==> src/rtl/freq_pkg.sv <==
// Shared types and constants for the frequency-gate measurement block.
//   freq_state_t     : sequencer states
//   CNT_W_DEF        : default edge-counter / result width
//   MAX_COUNT_DEF    : default saturation value (largest displayable count)
//   RANGE_LOW_THRESH : a fast-range result below this drops back to the slow range
package freq_pkg;

    typedef enum logic [1:0] {
        ST_IDLE  = 2'd0,
        ST_GATE  = 2'd1,
        ST_LATCH = 2'd2,
        ST_HOLD  = 2'd3
    } freq_state_t;

    localparam int CNT_W_DEF        = 16;
    localparam int MAX_COUNT_DEF    = 9999;
    localparam int RANGE_LOW_THRESH = 900;

endpackage

==> src/rtl/freq_gate_ctrl_sig_sync_edge.sv <==
// Brings the asynchronous measured signal into the clk domain and produces a
// one-cycle pulse on each synchronised rising edge.
// Ports:
//   clk   - system clock
//   reset - synchronous, active-low reset (clears all flops)
//   din   - asynchronous input
//   rise  - one-cycle pulse, high while the 2nd sync flop is 1 and the 3rd is 0
module sig_sync_edge (
    input  logic clk,
    input  logic reset,
    input  logic din,
    output logic rise
);

    logic s1, s2, s3;

    always_ff @(posedge clk) begin
        if (!reset) begin
            s1 <= 1'b0;
            s2 <= 1'b0;
            s3 <= 1'b0;
        end else begin
            s1 <= din;
            s2 <= s1;
            s3 <= s2;
        end
    end

    assign rise = s2 & ~s3;

endmodule

==> src/rtl/freq_gate_ctrl.sv <==
// Frequency measurement sequencer: counts synchronised rising edges of sigin
// inside a gate window of exact length, latches a saturated result, holds it
// for a display interval and restarts while run is high.
// Optional feature macro: FREQ_AUTORANGE_EN (gate length selected by range).
// Ports:
//   clk        - system clock
//   reset      - synchronous, active-low reset
//   sigin      - asynchronous measured signal
//   run        - 1 = keep measuring, 0 = stop (abort if in the gate)
//   freq       - last latched edge count
//   freq_valid - one-cycle pulse when freq updates
//   overflow   - last measurement exceeded MAX_COUNT
//   busy       - high in GATE, LATCH, HOLD
//   gate       - high while edges are counted
//   range      - 1 = short gate (GATE_CYCLES/10); tied 0 without the feature
//
// state    | meaning
// ---------+------------------------------------------------------------
// ST_IDLE  | waiting for run, count held at 0
// ST_GATE  | counting edge pulses, gate timer running
// ST_LATCH | one cycle: publish count/overflow, load hold timer
// ST_HOLD  | display hold, then restart or go idle
module freq_gate_ctrl
    import freq_pkg::*;
#(
    parameter int GATE_CYCLES = 100_000_000,
    parameter int HOLD_CYCLES = 10_000_000,
    parameter int CNT_W       = CNT_W_DEF,
    parameter int MAX_COUNT   = MAX_COUNT_DEF
) (
    input  logic             clk,
    input  logic             reset,
    input  logic             sigin,
    input  logic             run,
    output logic [CNT_W-1:0] freq,
    output logic             freq_valid,
    output logic             overflow,
    output logic             busy,
    output logic             gate,
    output logic             range
);

    localparam int TMR_MAX = (GATE_CYCLES > HOLD_CYCLES) ? GATE_CYCLES : HOLD_CYCLES;
    localparam int TMR_W   = $clog2(TMR_MAX);
    localparam logic [TMR_W-1:0] GATE_LOAD = TMR_W'(GATE_CYCLES - 1);
    localparam logic [TMR_W-1:0] HOLD_LOAD = TMR_W'(HOLD_CYCLES - 1);
    localparam logic [CNT_W-1:0] CNT_MAX   = CNT_W'(MAX_COUNT);

    freq_state_t      state, state_nxt;
    logic [TMR_W-1:0] timer, timer_nxt;
    logic [TMR_W-1:0] gate_load;
    logic [CNT_W-1:0] count, count_nxt;
    logic [CNT_W-1:0] freq_nxt;
    logic             ovf_flag, ovf_flag_nxt;
    logic             overflow_nxt;
    logic             valid_nxt;
    logic             rise;

    sig_sync_edge u_sync (
        .clk   (clk),
        .reset (reset),
        .din   (sigin),
        .rise  (rise)
    );

`ifdef FREQ_AUTORANGE_EN
    localparam int GATE_SHORT = (GATE_CYCLES / 10 > 0) ? GATE_CYCLES / 10 : 1;
    localparam logic [TMR_W-1:0] GATE_LOAD_SHORT = TMR_W'(GATE_SHORT - 1);
    localparam logic [CNT_W-1:0] RANGE_LOW       = CNT_W'(RANGE_LOW_THRESH);

    logic range_q, range_nxt;

    always_ff @(posedge clk) begin
        if (!reset) range_q <= 1'b0;
        else        range_q <= range_nxt;
    end

    // range is updated in LATCH, so a reload from HOLD already sees the new value
    assign gate_load = range_q ? GATE_LOAD_SHORT : GATE_LOAD;
    assign range     = range_q;
`else
    assign gate_load = GATE_LOAD;
    assign range     = 1'b0;
`endif

    always_ff @(posedge clk) begin
        if (!reset) begin
            state      <= ST_IDLE;
            timer      <= '0;
            count      <= '0;
            ovf_flag   <= 1'b0;
            freq       <= '0;
            freq_valid <= 1'b0;
            overflow   <= 1'b0;
        end else begin
            state      <= state_nxt;
            timer      <= timer_nxt;
            count      <= count_nxt;
            ovf_flag   <= ovf_flag_nxt;
            freq       <= freq_nxt;
            freq_valid <= valid_nxt;
            overflow   <= overflow_nxt;
        end
    end

    always_comb begin
        state_nxt    = state;
        timer_nxt    = timer;
        count_nxt    = count;
        ovf_flag_nxt = ovf_flag;
        freq_nxt     = freq;
        valid_nxt    = 1'b0;
        overflow_nxt = overflow;
`ifdef FREQ_AUTORANGE_EN
        range_nxt    = range_q;
`endif
        case (state)
            ST_IDLE: begin
                count_nxt    = '0;
                ovf_flag_nxt = 1'b0;
                if (run) begin
                    timer_nxt = gate_load;
                    state_nxt = ST_GATE;
                end
            end
            ST_GATE: begin
                if (!run) begin
                    state_nxt = ST_IDLE;
                end else begin
                    // the edge seen on the terminal-count cycle still belongs to the window
                    if (rise) begin
                        if (count == CNT_MAX) ovf_flag_nxt = 1'b1;
                        else                  count_nxt    = count + CNT_W'(1);
                    end
                    if (timer == '0) state_nxt = ST_LATCH;
                    else             timer_nxt = timer - TMR_W'(1);
                end
            end
            ST_LATCH: begin
                freq_nxt     = count;
                overflow_nxt = ovf_flag;
                valid_nxt    = 1'b1;
                timer_nxt    = HOLD_LOAD;
                state_nxt    = ST_HOLD;
`ifdef FREQ_AUTORANGE_EN
                if (!range_q && ovf_flag)         range_nxt = 1'b1;
                else if (range_q && count < RANGE_LOW) range_nxt = 1'b0;
`endif
            end
            ST_HOLD: begin
                if (timer == '0) begin
                    if (run) begin
                        timer_nxt    = gate_load;
                        count_nxt    = '0;
                        ovf_flag_nxt = 1'b0;
                        state_nxt    = ST_GATE;
                    end else begin
                        state_nxt = ST_IDLE;
                    end
                end else begin
                    timer_nxt = timer - TMR_W'(1);
                end
            end
            default: state_nxt = ST_IDLE;
        endcase
    end

    assign gate = (state == ST_GATE);
    assign busy = (state != ST_IDLE);

endmodule

==> config.mk <==
export PLATFORM = asap7
export DESIGN_NAME = freq_gate_ctrl
export DESIGN_NICKNAME = d
export VERILOG_FILES = /design/src/rtl/freq_pkg.sv /design/src/rtl/freq_gate_ctrl_sig_sync_edge.sv /design/src/rtl/freq_gate_ctrl.sv
export SDC_FILE = /design/constraint.sdc
export NUM_CORES = 1
export LEC_CHECK = 0
export ABC_AREA = 1
export BUFFER_PORTS_ARGS = -buffer_cell BUFx4_ASAP7_75t_R
export CAP_MARGIN = 15
export CORE_ASPECT_RATIO = 1.25
export CORE_MARGIN = 1
export CORE_UTILIZATION = 57
export CORNER = WC
export CTS_BUF_LIST = BUFx8_ASAP7_75t_R
export DETAILED_ROUTE_END_ITERATION = 10
export GPL_TIMING_DRIVEN = 1
export PLACE_DENSITY = 0.8
export SLEW_MARGIN = 10
export SYNTH_ARGS = -nofsm -noshare
export SYNTH_HDL_FRONTEND = slang
export SYNTH_SLANG_ARGS = --single-unit
==> constraint.sdc <==
# times in ps, capacitances in fF
create_clock -name clk -period 470 [get_ports clk]
set_input_delay 70.5 -clock clk [delete_from_list [all_inputs] [get_ports clk]]
set_output_delay 70.5 -clock clk [all_outputs]
set_load 5 [all_outputs]
==> results.cfg, run 1 <==
[run_status]
status = complete, no violations

[worst_setup_path]
crit_cells = 4
end_kind = primary output
start_kind = register
slowest_delay_ps = 106
cp_cell_sequence = INVx2, NOR2x2, BUFx6f, BUFx4
timing.rr.end = timer[26]
reg2reg_depth = 10
crit_buf_inv = 3
worstSetupPathType = reg -> out
worstPathRequired_ps = 400
worst-endpoint-arrival_ps = 380
crit_end = gate
rrSetupSlack_ps = 20
crit_path_top_delay_cell = DFFHQNx1
cp_max_fo = 12
critical-path-top-delay-family = buffers and inverters
startpoint = state[1]
r2r_start = timer[5]

[grt]
grt_pass1_wl_um = 2100
grt_use_total_pct = 10.1
grt_max_degree = 34
grt_pass1_vias = 4655
grt-ovfl-total = 0

[sta]
setup_viol = 0
setup_ws_ps = 19.3
finalSetupTns_ps = 0
worstMarginPinSlew_ps = 198
slew_violations = 0
rsz0062_at_grt = no
max_freq_mhz = 2220
min_period_ps = 451
fin_crit_sh_pct = 95.9
hold_violations = 0
worst_clock_skew_ps = 5.58
slew_headroom_pct = 38.0

[layout]
nNetsFinal = 638
multiInputGateArea_um2 = 41.8
drive_gt1_share_pct = 32.9
seqCellArea_um2 = 19.5
num-fill-cells = 579
final_util_pct = 68.5
syn2layout_area_growth_pct = 17.8
fin_cells = 727
antenna_cells = 0

[synthesis]
synth_area_leaders = DFFHQNx1, NAND2x1, AOI21x1
yosys.area_share.simple_pct = 33.3
synth_comb_area_leader = simple AND/OR/NAND/NOR gates
syn_nets = 556
synth.yosys.seq_area_share_pct = 29.6
avgSynthCellArea_um2 = 0.120
yosysTopAreaCellShare_pct = 29.6
ys_seq_elements = 67
synth_compound_area_share_pct = 25.3
synth_largest_area_cell = DFFHQNx1
synth_area_um2 = 66.1
synthAdderAreaFrac_pct = 0
ys_types = 31
synthXorXnorAreaFrac_pct = 3.88
yosys_warnings = 1
synthCells = 552

[detailed_routing]
detail-route-antenna-nets = 0
routedWlPerCell_um = 1.80
vias_per_cell = 6.64
m2_length_um = 423
first_pass_iters = 3
dr_wl_m3_um = 760
totalWireLength_um = 1310
route.detailed.drc = 0
wl_m4_um = 77
drtIter0Drc = 82
vias = 4830

[power]
power_per_cell_area_nw_per_um2 = 5400
leakagePower_nw = 961
power_frac_seq_pct = 37.0
clkPwrFrac_pct = 28.1
irDropWorstVdd_mv = 2.70
intPower_mw = 0.265
total_power_mw = 0.420
p_comb_share_pct = 34.9
sw_frac_of_total_pct = 36.8
power.switching_mw = 0.155

[flow_run]
maxCapViolCount = 0

[clock_tree]
clk_latency_ps = 77
ctsHtreeMaxLevel = 3
cts_buffer_depth = 2
cts.sinks = 67
clkTransAtPathRegs_ps = 27
cts_made_buffers = 9
clockRootBuffer = BUFx8
cts_tree = built

[placed_design]
portBuffers = 23
dpl.hpwl_um = 1000
pre_cts_ws_ps = -24.6
gp_congestion = 0.601
place_inst = 700

[floorplanning]
start_util_pct = 58.2
die_area_um2 = 163
rows = 44
die_w_um = 11.6
io_pins = 25
core-area_um2 = 114
die_h_um = 14.0

[hold_path]
hold_depth = 2
min_path_type = in -> reg
## worst min-delay path by stage
| stage | to | slack [ps] | startpoint |
|---|---|---|---|
| floorplan | u_sync.s2 | 71 | u_sync.s1 |
| global placement | u_sync.s2 | 75 | u_sync.s1 |
| detailed placement | u_sync.s2 | 73 | u_sync.s1 |
| CTS | u_sync.s1 | 33 | sigin |
| global route | u_sync.s1 | 31 | sigin |
| finish | u_sync.s1 | 34 | sigin |
## registers in the layout, summed over array words and instances (netlist names)
name	flops
u_sync.s1	1
count	16
freq_valid	1
overflow	1
state	2
u_sync.s3	1
freq	16
ovf_flag	1
u_sync.s2	1
timer	27
## area by class of cell
type,count,area share (%)
multi-input cells,387,53.7
tie cells,1,0.0562
repair buffers,88,9.50
inverters,80,4.66
flip-flops and latches,67,25.1
well taps,88,3.30
clock buffers,9,2.02
clock inverters,7,1.70
## placed cells by master, fill, tap and decap left out, drive strengths merged, types with 5 or more instances in the layout
cell / n
XOR2: 13
AND3: 18
NOR2: 51
AND2: 17
AND4: 6
AO21: 22
OAI21: 25
NOR3: 5
OR3: 5
BUF: 97
NAND3: 23
DFFHQN: 67
AOI21: 56
OA21: 46
NAND2: 89
INV: 84
## cells by family (layout without fill, tap and decap cells)
family | after synthesis | after routing
XOR/XNOR | 16 | 16
AO/OA/AOI/OAI | 153 | 154
flip-flops | 67 | 67
buffers and inverters | 98 | 184
other | 1 | 1
AND/OR/NAND/NOR | 217 | 217
## synth_stat cells (all sizes together)
master   n
AND2    17
AND3    18
AND4     6
AND5     1
AO21    22
AO32     1
AOI21   56
AOI211   3
AOI22    1
BUF     18
DFFHQN  67
INV     80
NAND2   89
NAND3   23
NOR2    51
NOR3     5
OA21    46
OAI21   24
OR2      2
OR3      5
TIELO    1
XNOR2    3
XOR2    13
## through the flow
stage | cell area, um2 | hold slack, ps
2_1_floorplan | 66.3 | 71.2
3_3_place_gp | 73.7 | 75.3
3_5_place_dp | 73.7 | 73.0
4_1_cts | 77.3 | 33.3
5_1_grt | 77.8 | 31.1
6_report | 77.8 | 34.0
## power by group through the flow
stage,clock [mW],sequential [mW],combinational (mW)
after CTS,0.118,0.156,0.144
after detailed placement,0,0.160,0.140
after global routing,0.123,0.156,0.153
final,0.118,0.156,0.147
after global placement,0,0.160,0.138
after floorplan,0,0.163,0.109
## repair_timing
item | CTS | global route
setup buffers | 6 | 4
setup endpoints to repair | 28 | 34
pin swaps | 3 | 2
gates cloned | 0 | 1
resized for setup | 3 | 5
endpoints found under the hold margin | 0 | 0
hold buffers | 0 | 0
## per-layer routing
| metal | share of wire (%) | track usage [%] | vias up |
|---|---|---|---|
| M1 | - | - | 1948 |
| M6 | 0 | 0 | 0 |
| M5 | 3.5 | 2.91 | 0 |
| M4 | 5.9 | 2.26 | 46 |
| M7 | 0 | 0 | - |
| M2 | 32 | 18.0 | 2585 |
| M3 | 58 | 24.9 | 251 |
Note: power is estimated with default switching activity, not from simulation.
==> inputs of run 2 (changes only) <==
--- a/config.mk
+++ b/config.mk
@@ -10,12 +10,12 @@
 export CAP_MARGIN = 15
 export CORE_ASPECT_RATIO = 1.25
 export CORE_MARGIN = 1
-export CORE_UTILIZATION = 57
+export CORE_UTILIZATION = 66
 export CORNER = WC
 export CTS_BUF_LIST = BUFx8_ASAP7_75t_R
 export DETAILED_ROUTE_END_ITERATION = 10
 export GPL_TIMING_DRIVEN = 1
-export PLACE_DENSITY = 0.8
+export PLACE_DENSITY = 0.87
 export SLEW_MARGIN = 10
 export SYNTH_ARGS = -nofsm -noshare
 export SYNTH_HDL_FRONTEND = slang
==> constraint.sdc (replaced) <==
# times in ps, capacitances in fF
create_clock -name clk -period 530 [get_ports clk]
set_input_delay 79.5 -clock clk [delete_from_list [all_inputs] [get_ports clk]]
set_output_delay 79.5 -clock clk [all_outputs]
set_load 5 [all_outputs]
==> run 2 against run 1 <==
Sequential share of layout area increased by 1.3 points; combinational power decreased by 16%; register-to-register slack got worse by 5 ps; die area decreased by 12%; flip-flop and latch count unchanged; global-route usage increased by 1.1 points.
==> results.cfg, run 2 (synthesis gave the netlist of run 1 again) <==
[sta]
min_period_ps = 515
hold_violations = 0
slew_headroom_pct = 18.0
setup_viol = 0
worst_clock_skew_ps = 3.75
slew_violations = 0
holdWs_ps = 45.7
fin_crit_sh_pct = 97.2
worstMarginPinSlew_ps = 262
rsz0062_at_grt = no
max_freq_mhz = 1940
finalSetupTns_ps = 0

[layout]
antenna_cells = 0
syn2layout_area_growth_pct = 12.1
top_register = timer
final_common_cell = NAND2x1
nNetsFinal = 602
largest_register_ffs = 27
most-common-layout-cells = NAND2x1, INVx1, DFFHQNx1, AOI21x1
reg_top3 = timer x27, count x16, freq x16
drive_gt1_share_pct = 27.9
final_util_pct = 75.1

[detailed_routing]
routedWlPerCell_um = 1.87
m2_length_um = 413
vias = 4637
dr_wl_m3_um = 749
wl_m4_um = 82
route.detailed.drc = 0
vias_per_cell = 6.77
first_pass_iters = 4
detail-route-antenna-nets = 0
drtIter0Drc = 61
totalWireLength_um = 1280

[clock_tree]
clkTransAtPathRegs_ps = 22
cts_tree = built
cts_made_buffers = 9
clockRootBuffer = BUFx8
cts_buffer_depth = 2
ctsHtreeMaxLevel = 3
clk_latency_ps = 76
cts.sinks = 67
cts_hold_buf = 0

[worst_setup_path]
worstPathRequired_ps = 577
cp_max_fo = 8
start_kind = register
worst-endpoint-arrival_ps = 562
end_kind = register
worstSetupPathType = reg -> reg

[floorplanning]
io_pins = 25
start_util_pct = 67.0
die_area_um2 = 144
core-area_um2 = 98.6
die_w_um = 11.0
die_h_um = 13.2
rows = 41

[power]
irDropWorstVdd_mv = 2.06
leakagePower_nw = 910
power_per_cell_area_nw_per_um2 = 4870
total_power_mw = 0.361

[grt]
grt-ovfl-total = 0
grt_pass1_vias = 4523
grt_max_degree = 44
grt_pass1_wl_um = 2090
grt_use_total_pct = 11.2

[placed_design]
gp_congestion = 0.601
dpl.hpwl_um = 955
portBuffers = 23

[hold_path]
min_path_type = in -> reg

[flow_run]
maxCapViolCount = 0

[run_status]
status = complete, no violations
## run 2: path summary, 6_finish.rpt
kind                                start  slack [ps]  cells past startpoint   endpoint
worst max register to register   timer[0]          15                      9  timer[15]
worst min register to register  u_sync.s1          73                      1  u_sync.s2
worst max-delay path             timer[0]          15                      9  timer[15]
worst min-delay path                sigin          46                      2  u_sync.s1
## run 2: metrics by stage
stage / instance area, um2 / cells / setup WS, ps
2_1_floorplan: 66.1 / 552 / 18.5
3_3_place_gp: 70.6 / 658 / 2.98
3_5_place_dp: 70.6 / 658 / -14.8
4_1_cts: 73.6 / 680 / 2.57
5_1_grt: 74.1 / 685 / 1.34
6_report: 74.1 / 685 / 14.8
## run 2: layout make-up
cell class                      instances  area (um2)
Clock buffer                           10        1.75
Multi-Input combinational cell        386        41.3
Clock inverter                          6       0.394
Tap cell                               82        2.39
Inverter                               80        3.62
Sequential cell                        67        19.6
Tie cell                                1      0.0437
Fill cell                             494        24.5
Timing Repair Buffer                   53        5.02
## run 2: metal layers
metal / vias to the layer above / share of wire (%) / track usage (%)
M7: - / 0 / 0
M6: 0 / 0 / 0
M5: 0 / 2.7 / 3.59
M4: 43 / 6.4 / 1.85
M3: 213 / 59 / 27.2
M2: 2506 / 32 / 20.7
M1: 1875 / - / -
## run 2: critical path, stage by stage (launching register included)
cell and delay (ps):
DFFHQNx1 105, NAND2x2 45, NOR2x2 31, NAND2x2 41, NOR2x2 44, AOI21x1 40
BUFx2 56, OAI21x1 47, AND2x2 51, AOI211x1 21
## run 2: report_power, final
| part | switching (mW) | internal, mW | leakage [nW] | total, mW |
|---|---|---|---|---|
| Sequential | 0.00824 | 0.132 | 179 | 0.140 |
| Clock | 0.0453 | 0.0530 | 38.3 | 0.0983 |
| Combinational | 0.0739 | 0.0480 | 693 | 0.123 |
## run 2: what timing repair did
action / in CTS / in global routing
endpoints found under the hold margin: 0 / 0
gates resized for setup: 2 / 2
gates cloned: 0 / 0
pin swaps: 2 / 1
endpoints found under the setup margin: 22 / 31
setup buffers: 6 / 5
==> inputs of run 3 (changes only) <==
--- a/config.mk
+++ b/config.mk
@@ -16,7 +16,10 @@
 export DETAILED_ROUTE_END_ITERATION = 10
 export GPL_TIMING_DRIVEN = 1
 export PLACE_DENSITY = 0.87
+export RECOVER_POWER = 100
 export SLEW_MARGIN = 10
 export SYNTH_ARGS = -nofsm -noshare
 export SYNTH_HDL_FRONTEND = slang
+export SYNTH_HIERARCHICAL = 1
+export SYNTH_MINIMUM_KEEP_SIZE = 0
 export SYNTH_SLANG_ARGS = --single-unit
==> run 3 against run 2 <==
Critical path depth grew 1; via count up 1.9%; count of clock-buffer cells in the layout down 1; cell count grew 3.8%; combinational power fell by 51%; clock skew grew 0.74 ps; critical endpoint is now timer[26]; largest cell class unchanged; cell area up 1.1%; flip-flop and latch count is the same.
==> results.cfg, run 3 <==
[layout]
final_common_cell = NAND2x1
antenna_cells = 0
reg_top3 = timer x27, count x16, freq x16
num-fill-cells = 494
drive_gt1_share_pct = 27.7
seqCellArea_um2 = 19.5
most-common-layout-cells = NAND2x1, INVx1, DFFHQNx1, AOI21x1, NOR2x1
multiInputGateArea_um2 = 42.1
top_register = timer
largest_register_ffs = 27
nNetsFinal = 629
fin_cells = 711
final_cell_area_um2 = 74.9
syn2layout_area_growth_pct = 9.83

[clock_tree]
cts_tree = built
ctsHtreeMaxLevel = 3
clockRootBuffer = BUFx8
clk_latency_ps = 75
cts_made_buffers = 9
clkTransAtPathRegs_ps = 22
cts.sinks = 67
cts_buffer_depth = 2

[synthesis]
synth_area_um2 = 68.2
synth_top_flop_cell = DFFHQNx1
yosysMostFrequentCell = NAND2x1
synthCells = 578
synthArstFlopShare_pct = 0
synth_area_leaders = DFFHQNx1, NAND2x1, AOI21x1
ys_types = 32
yosysTopAreaCellShare_pct = 28.7
avgSynthCellArea_um2 = 0.118
syn_nets = 582
synth_largest_area_cell = DFFHQNx1
synth.yosys.seq_area_share_pct = 28.7
yosys-top-cells-count = NAND2x1, INVx1, DFFHQNx1
ys_seq_elements = 67
yosys_warnings = 33

[sta]
setup_ws_ps = 21.4
setup_viol = 0
hold_violations = 0
min_period_ps = 509
fin_crit_sh_pct = 96.0
max_freq_mhz = 1970
slew_headroom_pct = 31.8
worstMarginPinSlew_ps = 218
slew_violations = 0
worst_clock_skew_ps = 4.48

[power]
irDropWorstVdd_mv = 2.12
power_frac_seq_pct = 45.7
intPower_mw = 0.193
sw_frac_of_total_pct = 29.9
p_comb_share_pct = 21.9
power_per_cell_area_nw_per_um2 = 3700
leakagePower_nw = 947
clkPwrFrac_pct = 32.5
power.switching_mw = 0.0827

[placed_design]
gp_congestion = 0.535
pre_cts_ws_ps = 2.50
place_inst = 693
placed_area_um2 = 72.7
portBuffers = 23
dpl.hpwl_um = 954

[hold_path]
hold_depth = 2
hold_path_end = u_sync/s1
min_path_type = in -> reg
hp-start = sigin

[grt]
grt_use_total_pct = 10.8
grt_pass1_vias = 4701
grt_pass1_wl_um = 2090
grt_max_degree = 27
grt-ovfl-total = 0

[floorplanning]
io_pins = 25
die_h_um = 13.4
die_w_um = 11.1
die_area_um2 = 148
start_util_pct = 68.3
core-area_um2 = 99.8
rows = 41

[worst_setup_path]
worst-endpoint-arrival_ps = 563
worstSetupPathType = reg -> reg
end_kind = register
r2r_start = timer[1]
worstPathRequired_ps = 585
start_kind = register
timing.rr.end = timer[26]
cp_max_fo = 8
reg2reg_depth = 10
rrSetupSlack_ps = 21

[detailed_routing]
dr_wl_m3_um = 726
first_pass_iters = 3
wl_m4_um = 79
drtIter0Drc = 68
route.detailed.drc = 0
totalWireLength_um = 1250
m2_length_um = 419
routedWlPerCell_um = 1.76
vias_per_cell = 6.65
vias = 4725
detail-route-antenna-nets = 0

[run_status]
status = complete, no violations

[flow_run]
maxCapViolCount = 0
## run 3: changes by cell type after synthesis, moves of 6 or more
cell     before  now
NAND3x1      23    6
NAND2x1      81   88
OAI21x1      24   39
NOR2x1       46   58
AND3x1       18   12
## run 3: logic make-up after synthesis
family                    share of synthesized area [%]
AOI/OAI and AO/OA                                  28.3
xor gates and xnor gates                           4.23
buffers and inverters                              9.54
DFF                                                28.7
and+or+nand+nor                                    29.2
other                                            0.0641
## run 3: layout make-up
cell class	count	share of cell area [%]
Tap cell	82	3.19
Sequential cell	67	26.1
Multi-Input combinational cell	405	56.2
Inverter	80	4.83
Clock buffer	9	2.10
Tie cell	1	0.0584
Clock inverter	6	0.428
Timing Repair Buffer	61	7.09
## run 3: how the worst max path moves through the flow
| stage | from | to | slack [ps] | cells after the start |
|---|---|---|---|---|
| after CTS | timer[1] | timer[10] | 8 | 10 |
| final | timer[1] | timer[26] | 21 | 10 |
| after global placement | timer[1] | count[15] | 16 | 9 |
| after global routing | timer[1] | timer[16] | -0.6 | 10 |
| after floorplan | timer[0] | timer[15] | 46 | 10 |
| after detailed placement | timer[1] | count[15] | 2 | 9 |
## run 3: worst max-delay path, stage by stage (launching register included)
cell,delay (ps)
DFFHQNx1,102
NAND2x2,44
NOR2x2,41
NAND2x2,36
NOR2x2,36
NAND2x2,22
BUFx2,47
OAI21x1,63
INVx1,50
NAND3x1,24
AOI21x1,19
## run 3: routing by layer
layer  vias up  share of wire, %  GRT usage (%)
M2        2567                34           20.4
M4          25               6.3           2.27
M7           -                 0              0
M3         185                58           26.1
M5           0               1.8           2.60
M1        1948                 -              -
M6           0                 0              0
## run 3: timing repair
| item | in CTS | in global routing |
|---|---|---|
| resized for setup | 1 | 3 |
| hold buffers | 0 | 0 |
| setup endpoints to repair | 5 | 14 |
| pin swaps | 1 | 0 |
| hold endpoints to repair | 0 | 0 |
| setup buffers | 2 | 1 |
## run 3: metrics by stage
stage / hold WS, ps / power (mW) / util, % / setup TNS [ps]
after CTS: 44.4 / 0.276 / 75.0 / 0
after detailed placement: 80.2 / 0.190 / 72.8 / 0
after floorplan: 77.4 / 0.182 / - / 0
after global placement: 78.3 / 0.189 / 72.8 / 0
after global routing: 41.1 / 0.284 / 75.0 / -0.587
final: 45.6 / 0.277 / 75.0 / 0
## run 3: power by group through the flow
| stage | registers, mW | clock network, mW | logic, mW |
|---|---|---|---|
| 4_1_cts | 0.126 | 0.0897 | 0.0603 |
| 2_1_floorplan | 0.131 | 0 | 0.0510 |
| 3_5_place_dp | 0.130 | 0 | 0.0597 |
| 6_report | 0.126 | 0.0899 | 0.0605 |
| 5_1_grt | 0.127 | 0.0937 | 0.0632 |
| 3_3_place_gp | 0.130 | 0 | 0.0587 |
